===== src/rtl/cfg_chain_loader_if.sv =====
// Word-stream handshake into cfg_chain_loader: the source (master) drives data/valid,
// and the loader (slave) returns ready.
interface cfg_chain_loader_if #(
  parameter int unsigned WORD_W = 8
);
  logic [WORD_W-1:0] in_data;
  logic              in_valid;
  logic              in_ready;

  modport master (output in_data, output in_valid, input in_ready);
  modport slave  (input in_data, input in_valid, output in_ready);
endinterface


===== src/rtl/cfg_chain_loader.sv =====
// Serialises a packed word bitstream, MSB first, into NUM_CHAINS daisy-chained config chains.
// Define CFG_CRC_EN to also check a CRC-16/CCITT trailer that follows the payload.
module cfg_chain_loader #(
  parameter int unsigned NUM_CHAINS = 3,
  parameter int unsigned CHAIN_LEN  = 64,
  parameter int unsigned WORD_W     = 8
) (
  input  logic                  clk,
  input  logic                  reset,
  input  logic                  start,
  input  logic                  abort,
  cfg_chain_loader_if.slave     bus,
  output logic                  prgm_b,
  output logic [NUM_CHAINS-1:0] chain_en,
  output logic [NUM_CHAINS-1:0] chain_bit,
  output logic                  busy,
  output logic                  done,
  output logic                  err
);
  localparam int unsigned IDX_W  = (NUM_CHAINS > 1) ? $clog2(NUM_CHAINS) : 1;
  localparam int unsigned BIT_W  = (CHAIN_LEN > 1) ? $clog2(CHAIN_LEN) : 1;
  localparam int unsigned WCNT_W = $clog2(WORD_W + 1);

  typedef enum logic [1:0] {
    IDLE,
    LOAD,
`ifdef CFG_CRC_EN
    CRC,
`endif
    DONE
  } state_t;

  state_t              state;
  logic [WORD_W-1:0]   wbuf;
  logic [WCNT_W-1:0]   wcnt;
  logic [IDX_W-1:0]    chain_idx;
  logic [BIT_W-1:0]    bit_cnt;
  logic                fin;
  logic                accept;
  logic                cur_bit;

`ifdef CFG_CRC_EN
  localparam int unsigned CRC_WORDS = 16 / WORD_W;

  logic [15:0] crc;
  logic [15:0] rx;
  logic [15:0] rx_next;
  logic        rx_cnt;

  function automatic logic [15:0] crc_step(input logic [15:0] c, input logic b);
    crc_step = {c[14:0], 1'b0} ^ ((c[15] ^ b) ? 16'h1021 : 16'h0000);
  endfunction

  assign rx_next      = 16'({rx, bus.in_data});
  assign bus.in_ready = (state == LOAD && wcnt == '0 && !fin) || state == CRC;
`else
  assign bus.in_ready = state == LOAD && wcnt == '0 && !fin;
`endif

  assign accept = bus.in_valid && bus.in_ready;
  // An accepted word bypasses the buffer so its MSB leaves on the accepting edge;
  // in_ready then only needs the buffer to be empty to sustain one bit per cycle.
  assign cur_bit = (wcnt != '0) ? wbuf[WORD_W-1] : bus.in_data[WORD_W-1];

  always_ff @(posedge clk) begin
    if (reset) begin
      state     <= IDLE;
      wbuf      <= '0;
      wcnt      <= '0;
      chain_idx <= '0;
      bit_cnt   <= '0;
      fin       <= 1'b0;
      prgm_b    <= 1'b0;
      chain_en  <= '0;
      chain_bit <= '0;
      busy      <= 1'b0;
      done      <= 1'b0;
      err       <= 1'b0;
`ifdef CFG_CRC_EN
      crc       <= '1;
      rx        <= '0;
      rx_cnt    <= 1'b0;
`endif
    end else begin
      chain_en  <= '0;
      chain_bit <= '0;
      case (state)
        IDLE, DONE: begin
          if (start) begin
            state     <= LOAD;
            prgm_b    <= 1'b1;
            busy      <= 1'b1;
            done      <= 1'b0;
            err       <= 1'b0;
            wbuf      <= '0;
            wcnt      <= '0;
            chain_idx <= '0;
            bit_cnt   <= '0;
            fin       <= 1'b0;
`ifdef CFG_CRC_EN
            crc       <= '1;
            rx        <= '0;
            rx_cnt    <= 1'b0;
`endif
          end
        end
        LOAD: begin
          if (abort) begin
            state  <= IDLE;
            err    <= 1'b1;
            prgm_b <= 1'b0;
            busy   <= 1'b0;
            done   <= 1'b0;
          end else if (fin) begin
            prgm_b <= 1'b0;
            wcnt   <= '0;
`ifdef CFG_CRC_EN
            state  <= CRC;
`else
            state  <= DONE;
            busy   <= 1'b0;
            done   <= 1'b1;
`endif
          end else if (wcnt != '0 || accept) begin
            chain_en  <= NUM_CHAINS'(1) << chain_idx;
            chain_bit <= NUM_CHAINS'(cur_bit) << chain_idx;
            if (wcnt != '0) begin
              wbuf <= wbuf << 1;
              wcnt <= wcnt - 1'b1;
            end else begin
              wbuf <= {bus.in_data[WORD_W-2:0], 1'b0};
              wcnt <= WCNT_W'(WORD_W - 1);
            end
`ifdef CFG_CRC_EN
            crc <= crc_step(crc, cur_bit);
`endif
            if (bit_cnt == BIT_W'(CHAIN_LEN - 1)) begin
              bit_cnt <= '0;
              if (chain_idx == IDX_W'(NUM_CHAINS - 1)) fin <= 1'b1;
              else                                     chain_idx <= chain_idx + 1'b1;
            end else begin
              bit_cnt <= bit_cnt + 1'b1;
            end
          end
        end
`ifdef CFG_CRC_EN
        CRC: begin
          if (abort) begin
            state <= IDLE;
            err   <= 1'b1;
            busy  <= 1'b0;
            done  <= 1'b0;
          end else if (accept) begin
            rx <= rx_next;
            if (rx_cnt == 1'(CRC_WORDS - 1)) begin
              state <= DONE;
              busy  <= 1'b0;
              done  <= 1'b1;
              err   <= (rx_next != crc);
            end else begin
              rx_cnt <= rx_cnt + 1'b1;
            end
          end
        end
`endif
        default: state <= IDLE;
      endcase
    end
  end
endmodule


===== src/flat_wrapper.sv =====
// flat-port wrapper written by rule: the top's interface ports become plain ports
module cfg_chain_loader_flat 
#(
  parameter int unsigned NUM_CHAINS = 3,
  parameter int unsigned CHAIN_LEN  = 64,
  parameter int unsigned WORD_W     = 8
)
  (clk, reset, start, abort, prgm_b, chain_en, chain_bit, busy, done, err, bus_in_data, bus_in_valid, bus_in_ready);
  cfg_chain_loader_if #(.WORD_W(WORD_W)) bus_i ();
  input  logic clk;
  input  logic reset;
  input  logic start;
  input  logic abort;
  output logic prgm_b;
  output logic [NUM_CHAINS-1:0] chain_en;
  output logic [NUM_CHAINS-1:0] chain_bit;
  output logic busy;
  output logic done;
  output logic err;
  input wire logic [$bits(bus_i.in_data)-1:0] bus_in_data;
  input wire logic [$bits(bus_i.in_valid)-1:0] bus_in_valid;
  output wire logic [$bits(bus_i.in_ready)-1:0] bus_in_ready;
  assign bus_i.in_data = bus_in_data;
  assign bus_i.in_valid = bus_in_valid;
  assign bus_in_ready = bus_i.in_ready;
  cfg_chain_loader #(.NUM_CHAINS(NUM_CHAINS), .CHAIN_LEN(CHAIN_LEN), .WORD_W(WORD_W)) u_core (.clk(clk), .reset(reset), .start(start), .abort(abort), .bus(bus_i), .prgm_b(prgm_b), .chain_en(chain_en), .chain_bit(chain_bit), .busy(busy), .done(done), .err(err));
endmodule

===== config.mk =====
export PLATFORM = asap7
export DESIGN_NAME = cfg_chain_loader_flat
export DESIGN_NICKNAME = d
export VERILOG_FILES = /design/src/rtl/cfg_chain_loader_if.sv /design/src/rtl/cfg_chain_loader.sv /design/src/flat_wrapper.sv
export SDC_FILE = /design/constraint.sdc
export NUM_CORES = 1
export LEC_CHECK = 0
export BUFFER_PORTS_ARGS = -buffer_cell BUFx2_ASAP7_75t_R
export CAP_MARGIN = 20
export CORE_MARGIN = 1
export CORE_UTILIZATION = 50
export CORNER = TC
export CTS_BUF_LIST = BUFx16f_ASAP7_75t_R
export CTS_CLUSTER_DIAMETER = 50
export DETAILED_ROUTE_END_ITERATION = 8
export MAX_ROUTING_LAYER = M5
export PLACE_DENSITY = 0.76
export SYNTH_ARGS = -nofsm -noshare
export SYNTH_HDL_FRONTEND = slang
export SYNTH_SLANG_ARGS = --single-unit

===== constraint.sdc =====
# times in ps, capacitances in fF
create_clock -name clk -period 460 [get_ports clk]
set_input_delay 46 -clock clk [delete_from_list [all_inputs] [get_ports clk]]
set_output_delay 46 -clock clk [all_outputs]
set_load 1 [all_outputs]

Word level (Yosys, flattened, before mapping)
Index checks and enable logic that the tools add are counted.
- bits in registers: 32
- input bits: 13
- word-level logic and storage cells: 95
- add/sub/neg operators: 3
- equal/unequal tests: 13
- shift-type cells: 2
- multiplexer cells: 46
- bitwise logic cells: 2
- reduce and logical (&&, ||, !) cells: 18
- operator list (operator ; count):
    8-bit two-way mux ; 5
    6-bit two-way mux ; 5
    4-bit two-way mux ; 5
    2-bit two-way mux ; 9
    8-bit case mux with 2 select lines ; 1
    2-bit != test (second input constant) ; 7
    1-bit two-way mux ; 13
    6-bit case mux with 2 select lines ; 1
    3-bit AND reduction ; 3
    1-bit case mux with 2 select lines ; 4
    2-bit case mux with 2 select lines ; 2
    4-bit case mux with 2 select lines ; 1
    7-bit AND reduction ; 1
    6-bit by 1-bit adder with 6-bit output (second input constant) ; 1
    6-bit equality test (second input constant) ; 1
    3-bit by 2-bit != test with 1-bit output (second input constant) ; 2
    5-bit AND reduction ; 1
    5-bit OR reduction ; 1
    2-bit equality test (second input constant) ; 2
    4-bit zero test ; 1
    4-bit AND reduction ; 1
    4-bit nonzero test ; 1
    4-bit by 1-bit subtractor with 4-bit output (second input constant) ; 1
    1-bit logical AND ; 3
    11 further kinds ; 12

Depth between registers and ports, before layout
Gate-level depths: netlist of run 1.
- depth after elaboration: 9
- depth in mapped cells: 7
- gate-level depth less buffers: 5

Worst setup path after synthesis of run 1
OpenSTA, ideal clock, no wires.
- kind: flip-flop to flip-flop
- from: register u_core.state[1]
- to: register u_core.bit_cnt[3]
- setup time: 6.4 ps
- arrival time: 266.7 ps
- data required time: 453.6 ps
- setup slack: 186.9 ps
- stages on the path, launching flop included: 6
- buffers on the path: 0
- period minus slack after synthesis: 273.1 ps
- cell sequence: DFFHQNx1 > INVx1 > OR4x2 > AOI22x1 > NOR2x2 > AO221x1
- word-level cells in the longest chain between the ends: 7
- elaborated cells on any way between the ends: 15
- those cells by class: eq/ne (6); mux (1); reduce/logical (8)
- ends and longest elaborated chain (what ; RTL line ; text):
    start, declared ; cfg_chain_loader.sv:33 ; state_t state;
    start signal, assigned ; cfg_chain_loader.sv:67 ; state <= IDLE;
    start signal, assigned ; cfg_chain_loader.sv:90 ; state <= LOAD;
    start signal, assigned ; cfg_chain_loader.sv:109 ; state <= IDLE;
    2-bit by 1-bit equality test with 1-bit output ; cfg_chain_loader.sv:57, cfg_chain_loader.sv:87 ;
    1-bit logical AND (2 in series) ; cfg_chain_loader.sv:57 ; assign bus.in_ready = state == LOAD && wcnt == '0 && !fin;
    1-bit logical AND ; cfg_chain_loader.sv:60 ; assign accept = bus.in_valid && bus.in_ready;
    1-bit logical OR ; cfg_chain_loader.sv:124 ; end else if (wcnt != '0 || accept) begin
    2-bit != test (no line) ; - ;
    5-bit AND reduction (no line) ; - ;
    end signal, assigned ; cfg_chain_loader.sv:142 ; bit_cnt <= bit_cnt + 1'b1;
    end, declared ; cfg_chain_loader.sv:37 ; logic [BIT_W-1:0] bit_cnt;
Several ways; a longest one is shown, not always the timed one.
A chain may end at the register's enable or synchronous reset.

Worst setup path after layout of run 1
- from: register u_core.wcnt[0]
- to: register u_core.bit_cnt[3]
- word-level cells in the longest chain between the ends: 7
- elaborated cells on any way between the ends: 8
- those cells by class: eq/ne (1); reduce/logical (7)
- ends and longest elaborated chain (what ; RTL line ; text):
    start, declared ; cfg_chain_loader.sv:35 ; logic [WCNT_W-1:0] wcnt;
    start signal, assigned ; cfg_chain_loader.sv:129 ; wcnt <= wcnt - 1'b1;
    start signal, assigned ; cfg_chain_loader.sv:132 ; wcnt <= WCNT_W'(WORD_W - 1);
    4-bit zero test ; cfg_chain_loader.sv:57 ;
    1-bit logical AND (2 in series) ; cfg_chain_loader.sv:57 ;
    1-bit logical AND ; cfg_chain_loader.sv:60 ;
    1-bit logical OR (*) ; cfg_chain_loader.sv:124 ;
    2-bit != test (no line) (*) ; - ;
    5-bit AND reduction (no line) (*) ; - ;
Mark *: on every way between the ends. The rest lies on a longest branch, timed or not.

==> results of run 1 <==
[power groups by stage]
| stage | Combinational (uW) | Clock (uW) | Sequential (uW) |
|---|---|---|---|
| finish | 19.4 | 113 | 83.5 |
| global route | 20.4 | 116 | 83.5 |
| CTS | 19.5 | 114 | 83.5 |
| detailed placement | 19.4 | 0 | 85.2 |
| global placement | 19.4 | 0 | 85.2 |
| floorplan | 16.8 | 0 | 84.7 |
[routing by layer]
| layer | share of wire (%) | wire length, um | up-vias | global-route usage (%) |
|---|---|---|---|---|
| M6 | 0 | 0 | 0 | - |
| M1 | - | - | 690 | - |
| M5 | 3.4 | 13 | 0 | 2.567 |
| M4 | 6.6 | 25 | 22 | 2.077 |
| M3 | 48 | 183 | 79 | 12.61 |
| M2 | 41 | 155 | 848 | 13.94 |
| M7 | 0 | 0 | - | - |
[synthesized netlist by cell type]
library cell  instances  area [um^2]
AND5x1                2       0.2333
AO32x1                4       0.4666
AND2x2               12        1.050
INVx1                29        1.268
AOI22x1               1       0.1458
NOR3x1                1       0.1604
OR2x2                 2       0.1750
AO221x1               5       0.7290
BUFx6f                2       0.2916
OAI21x1               9        1.050
NAND2x1               5       0.4374
OR5x1                 1       0.1166
AND4x1                4       0.4082
OA31x2                1       0.2187
OR3x1                 8       0.6998
OA21x2                7       0.7144
BUFx2                 7       0.5103
OR4x1                 1       0.1021
DFFHQNx1             31        9.040
AOI21x1               2       0.2333
AO21x1               10       0.8748
NOR2x1               21        1.837
NOR2x2                1       0.1458
BUFx3                 1      0.08748
NOR3x2                1       0.2916
OA211x2               3       0.3499
OR4x2                 1       0.1166
AND3x1               19        1.662
[worst max-delay path: stages, from the launching register on]
cell and delay [ps]:
DFFHQNx1 66, AND4x1 36, BUFx3 37, OA31x2 53, AOI22x1 43, NOR2x2 24, AO221x1 31
[logic make-up after synthesis]
group                  after synthesis
AO/OA/AOI/OAI                       42
flip-flops                          31
buffers and inverters               39
AND/OR/NAND/NOR                     79
[worst min path at each step]
stage / from / end / slack (ps) / depth (start not counted)
finish: bus_in_data[0] / u_core.wbuf[1]$_SDFFE_PP0P_ / 32 / 2
global route: bus_in_data[0] / u_core.wbuf[1]$_SDFFE_PP0P_ / 33 / 2
CTS: bus_in_data[0] / u_core.wbuf[1]$_SDFFE_PP0P_ / 32 / 2
detailed placement: u_core.chain_idx[0]$_SDFFE_PP0P_ / u_core.chain_en[0]$_SDFF_PP0_ / 65 / 1
global placement: u_core.chain_idx[0]$_SDFFE_PP0P_ / u_core.chain_en[0]$_SDFF_PP0_ / 64 / 1
floorplan: bus_in_data[0] / u_core.wbuf[1]$_SDFFE_PP0P_ / 56 / 1
[per-stage QoR]
step	hold WS [ps]	util [%]	cell area, um^2	cells	worst slack (ps)
floorplan	56.42	-	23.42	191	186.9
global placement	64.18	56.06	25.75	255	155.1
detailed placement	64.89	56.06	25.75	255	150.9
CTS	31.93	59.97	27.54	263	154.3
global route	32.69	59.97	27.54	263	142.9
finish	32.27	59.97	27.54	263	153.1
[layout make-up]
class / instances / area (um^2)
fill: 260 / 18.39
multi-input combinational: 121 / 12.22
sequential: 31 / 9.040
timing repair buffer: 24 / 1.764
clock buffer: 5 / 1.604
tap: 50 / 1.458
inverter: 29 / 1.268
clock inverter: 3 / 0.1895
[flip-flops by register name, indices dropped and copies added (netlist names)]
register / cells
u_core.wbuf: 7
u_core.chain_idx: 2
u_core.done: 1
u_core.fin: 1
u_core.chain_en: 3
u_core.state: 2
u_core.err: 1
u_core.bit_cnt: 6
u_core.wcnt: 4
u_core.prgm_b: 1
u_core.chain_bit: 3
==> results.json, run 1 <==
{
  "timing.rr.start": "u_core.wcnt[0]$_SDFFE_PP0P_",
  "power.switching_uw": 48.27,
  "gp_congestion": 0.5395,
  "grt_pass1_wl_um": 644,
  "coreArea_um2": 45.93,
  "max_slew_margin_pct": 63.41,
  "cts_setup_buffers": 0,
  "crit_path_end": "u_core.bit_cnt[3]$_SDFFE_PP0P_",
  "ys_warn_count": 1,
  "cts_root_buf": "BUFx16f",
  "dieWidth_um": 8.843,
  "p_int_uw": 167.3,
  "vias": 1639,
  "final_common_cell": "DFFHQNx1",
  "setup_viol": 0,
  "syn-num-nets": 204,
  "top_level_ports": 24,
  "syn2layout_area_growth_pct": 17.62,
  "power_uw": 215.6,
  "cts_sinks": 31,
  "synth-adder-area-share_pct": 0,
  "grt_remaining_overflow": 0,
  "via_per_inst": 6.232,
  "critPathLaunchType": "flop",
  "layout.nets": 225,
  "startpoint": "u_core.wcnt[0]$_SDFFE_PP0P_",
  "synth_simple_gate_area_share_pct": 31.76,
  "drive_gt1_share_pct": 28.17,
  "cp.arrival_ps": 332,
  "wl_um": 378,
  "period_share_pct": 66.72,
  "worstPathMaxFanout": 18,
  "hold_buffers": 0,
  "rows": 25,
  "initial_core_util_pct": 50.98,
  "wl_per_cell_um": 1.437,
  "clkPwrFrac_pct": 52.2,
  "ctsResizeCount": 0,
  "die_area_um2": 78.20,
  "hold_class": "input pin to flop",
  "cts_buffers": 5,
  "drc": 0,
  "synth_cells": 191,
  "ant_nets": 0,
  "tightest_slew_ps": 117.1,
  "syn_area_um2": 23.42,
  "rsz0062_at_grt": "false",
  "cap_violations": 0,
  "r2r_slack_ps": 153,
  "ff2ff_path_depth": 6,
  "grt_pass1_vias": 1563,
  "outcome": "complete, no violations",
  "ctsHtreeMaxLevel": 2,
  "cp-end-kind": "flop",
  "ir_drop_v": 0.002266,
  "avgSynthCellArea_um2": 0.1226,
  "mostFrequentLayoutCells": "DFFHQNx1 (31), INVx1 (29), BUFx2 (23), NOR2x1 (21), AND3x1 (19)",
  "criticalPathCategory": "flop to flop",
  "pwr-share-seq_pct": 38.7,
  "required_ps": 485,
  "n_antenna_cell": 0,
  "clkSlewWorstSetupHoldPaths_ps": 9,
  "ys_ff_latch": 31,
  "final.setup.tns_ps": 0,
  "drv_slew": 0,
  "clock_path_buffers": 2,
  "synth_comb_area_leader": "simple AND/OR/NAND/NOR gates",
  "reg2reg_to": "u_core.bit_cnt[3]$_SDFFE_PP0P_",
  "synth-xor-area-share_pct": 0,
  "min_period_ps": 306.9,
  "first_iter_violations": 54,
  "powerDensity_nw_per_um2": 7827,
  "p_sw_share_pct": 22.39,
  "hold_violations": 0,
  "cts_tree": "built",
  "yosysUniqueCellTypes": 28,
  "drt_first_pass_iters": 4,
  "grt_usage_pct": 8.346,
  "dp_hpwl_um": 280.4,
  "ys_seq_area_share_pct": 38.61,
  "io_buffer_count": 23,
  "skew_ps": 2.603,
  "fmaxAchievable_mhz": 3258,
  "synth_compound_area_share_pct": 20.42,
  "leakagePower_uw": 0.02435,
  "die_h_um": 8.843,
  "clock_latency_ps": 40,
  "grt_start_max_net_pins": 21,
  "p_comb_share_pct": 9.0
}
(Power assumes the default switching activity.)
==> inputs of run 2 (changes only) <==
- ABC_AREA: default -> 1
- PLACE_DENSITY: 0.76 -> 0.79
- clock period: 460 -> 260 ps (I/O delays scaled with it)
==> results.json, run 2 <==
{
  "synth_top_area_share_pct": 36.36,
  "syn_area_um2": 24.86,
  "initial_core_util_pct": 52.46,
  "timing.rr.start": "u_core.fin$_SDFFE_PP0P_",
  "ff2ff_path_depth": 7,
  "wl_um": 379,
  "largest_register": "u_core.wbuf",
  "mostFrequentLayoutCells": "NOR2x1 (39), INVx1 (32), DFFHQNx1 (31), BUFx2 (23), NAND2x1 (20)",
  "vias": 1632,
  "cts_sinks": 31,
  "critPathLaunchType": "flop",
  "m2Wirelength_um": 161,
  "top_level_ports": 24,
  "placed_area_um2": 28.90,
  "grt_usage_pct": 8.403,
  "syn2layout_area_growth_pct": 23.46,
  "cap_violations": 0,
  "cp-end-kind": "flop",
  "cp.arrival_ps": 274,
  "skew_ps": 1.979,
  "io_buffer_count": 23,
  "hold_buffers": 0,
  "die_area_um2": 81.92,
  "clock_latency_ps": 39,
  "fin_area_um2": 30.69,
  "p_sw_share_pct": 26.17,
  "synth_cells": 207,
  "leakagePower_uw": 0.02740,
  "wl_m3_um": 174,
  "layout.nets": 259,
  "cts_root_buf": "BUFx16f",
  "outcome": "complete, no violations",
  "cpMostUsedCell": "AOI21x1",
  "p_int_uw": 314.8,
  "max_slew_margin_pct": 80.04,
  "cts_setup_buffers": 0,
  "syn-num-nets": 220,
  "r2r_slack_ps": 10,
  "ctsResizeCount": 0,
  "dieWidth_um": 9.051,
  "whs_ps": 4.574,
  "reg.largest.list": "u_core.wbuf: 7 flops, u_core.bit_cnt: 6 flops, u_core.wcnt: 4 flops",
  "p_comb_share_pct": 17.7,
  "largest_register_ffs": 7,
  "wl_per_cell_um": 1.276,
  "grt_pass1_wl_um": 667,
  "dp_hpwl_um": 291.6,
  "cp_num_cells": 7,
  "clock_path_buffers": 2,
  "gp_congestion": 0.5250,
  "cts_tree": "built",
  "ant_nets": 0,
  "setup_viol": 0,
  "period_share_pct": 96.13,
  "yosysUniqueCellTypes": 21,
  "drc": 0,
  "hold_class": "input pin to flop",
  "ys_warn_count": 1,
  "power_uw": 426.5,
  "cts_buffers": 5,
  "clkPwrFrac_pct": 46.7,
  "avgSynthCellArea_um2": 0.1201,
  "drv_slew": 0,
  "grt_pass1_vias": 1628,
  "power.switching_uw": 111.6,
  "drt_first_pass_iters": 2,
  "yosys.area.top_type": "DFFHQNx1",
  "criticalPathCategory": "flop to flop",
  "crit_family": "flip-flops",
  "path_cells": "INVx1 > NOR2x2 > AOI21x1 > AOI21x1 > BUFx6f > OR2x2 > AOI21x1",
  "rows": 25,
  "startpoint": "u_core.fin$_SDFFE_PP0P_",
  "die_h_um": 9.051,
  "fmaxAchievable_mhz": 4001,
  "final_common_cell": "NOR2x1",
  "powerDensity_nw_per_um2": 13900,
  "worstPathMaxFanout": 15,
  "ys_seq_area_share_pct": 36.36,
  "critPathBufInv": 2,
  "min_period_ps": 249.9,
  "first_iter_violations": 21,
  "ys_ff_latch": 31,
  "hold_violations": 0,
  "crit_path_end": "u_core.wbuf[3]$_SDFFE_PP0P_",
  "rsz0062_at_grt": "false",
  "grt_remaining_overflow": 0,
  "post_synth_main_area_contributors": "DFFHQNx1 (36%), NOR2x1 (14%), AOI21x1 (8.4%), NAND2x1 (7.0%), INVx1 (5.6%)",
  "final_util_pct": 64.77,
  "critical_path.max_stage_delay_ps": 67,
  "clkSlewWorstSetupHoldPaths_ps": 10,
  "postSynth.asyncResetShare_pct": 0,
  "reg2reg_to": "u_core.wbuf[3]$_SDFFE_PP0P_",
  "synth_most_common_cell": "NOR2x1",
  "wl_m4_um": 28,
  "coreArea_um2": 47.39,
  "yosys-top-cells-count": "NOR2x1 (39), INVx1 (32), DFFHQNx1 (31)",
  "required_ps": 284,
  "n_fill_cell": 244,
  "ctsHtreeMaxLevel": 2,
  "drive_gt1_share_pct": 31.17,
  "synthFlopType": "DFFHQNx1",
  "ir_drop_v": 0.003869,
  "grt_start_max_net_pins": 16,
  "n_antenna_cell": 0,
  "tightest_slew_ps": 63.87,
  "via_per_inst": 5.495,
  "cp_slowest_cell": "DFFHQNx1",
  "pwr-share-seq_pct": 35.6
}
run 2: area by class of cell:
class	instances	area, um^2	area share (%)
clock buffers	5	1.604	5.226
clock inverters	3	0.1895	0.6176
well taps	50	1.458	4.751
multi-input cells	137	13.85	45.13
repair buffers	37	3.018	9.834
inverters	34	1.531	4.988
flip-flops and latches	31	9.040	29.45
run 2: metal layers:
metal	track usage (%)	part of all wire (%)
M2	14.10	42
M3	12.56	46
M4	2.637	7.4
M5	2.273	4.0
M6	-	0
M7	-	0
run 2: metrics by stage:
stage | worst slack [ps] | TNS, ps | cells
after floorplan | -0.3456 | -1.593 | 207
after global placement | 11.19 | 0 | 289
after detailed placement | 10.25 | 0 | 289
after CTS | 12.22 | 0 | 297
after global routing | 0.4084 | 0 | 297
final | 10.05 | 0 | 297
run 2: worst min path at each step:
stage                               from                             end  slack [ps]  cells after the start
final                              reset  u_core.bit_cnt[2]$_SDFFE_PP0P_           5                      2
after global routing               reset  u_core.bit_cnt[2]$_SDFFE_PP0P_           5                      2
after CTS                          reset  u_core.bit_cnt[2]$_SDFFE_PP0P_           4                      2
after detailed placement           reset  u_core.bit_cnt[2]$_SDFFE_PP0P_          46                      2
after global placement             reset  u_core.bit_cnt[2]$_SDFFE_PP0P_          46                      2
after floorplan           bus_in_data[0]     u_core.wbuf[1]$_SDFFE_PP0P_          45                      3
run 2: kinds of logic (layout without fill, tap and decap cells):
logic type      after synthesis  in the layout  synth area share, %
compound gates               49             49                21.29
buf+inv                      39             79                7.918
flops                        31             31                36.36
simple gates                 88             88                34.43
run 2: power groups by stage:
stage	registers, uW	clock network (uW)	logic, uW
after global placement	155	0	75.3
after floorplan	155	0	56.6
after CTS	152	201	75.8
after detailed placement	155	0	75.5
after global routing	152	207	79.3
final	152	199	75.4
run 2: worst register-to-register path, delay by kind of cell, from the launching register on:
| family | cells | stage delay (ps) |
|---|---|---|
| AO/OA/AOI/OAI | 3 | 54 |
| flip-flops | 1 | 67 |
| AND/OR/NAND/NOR | 2 | 56 |
| buffers and inverters | 2 | 58 |
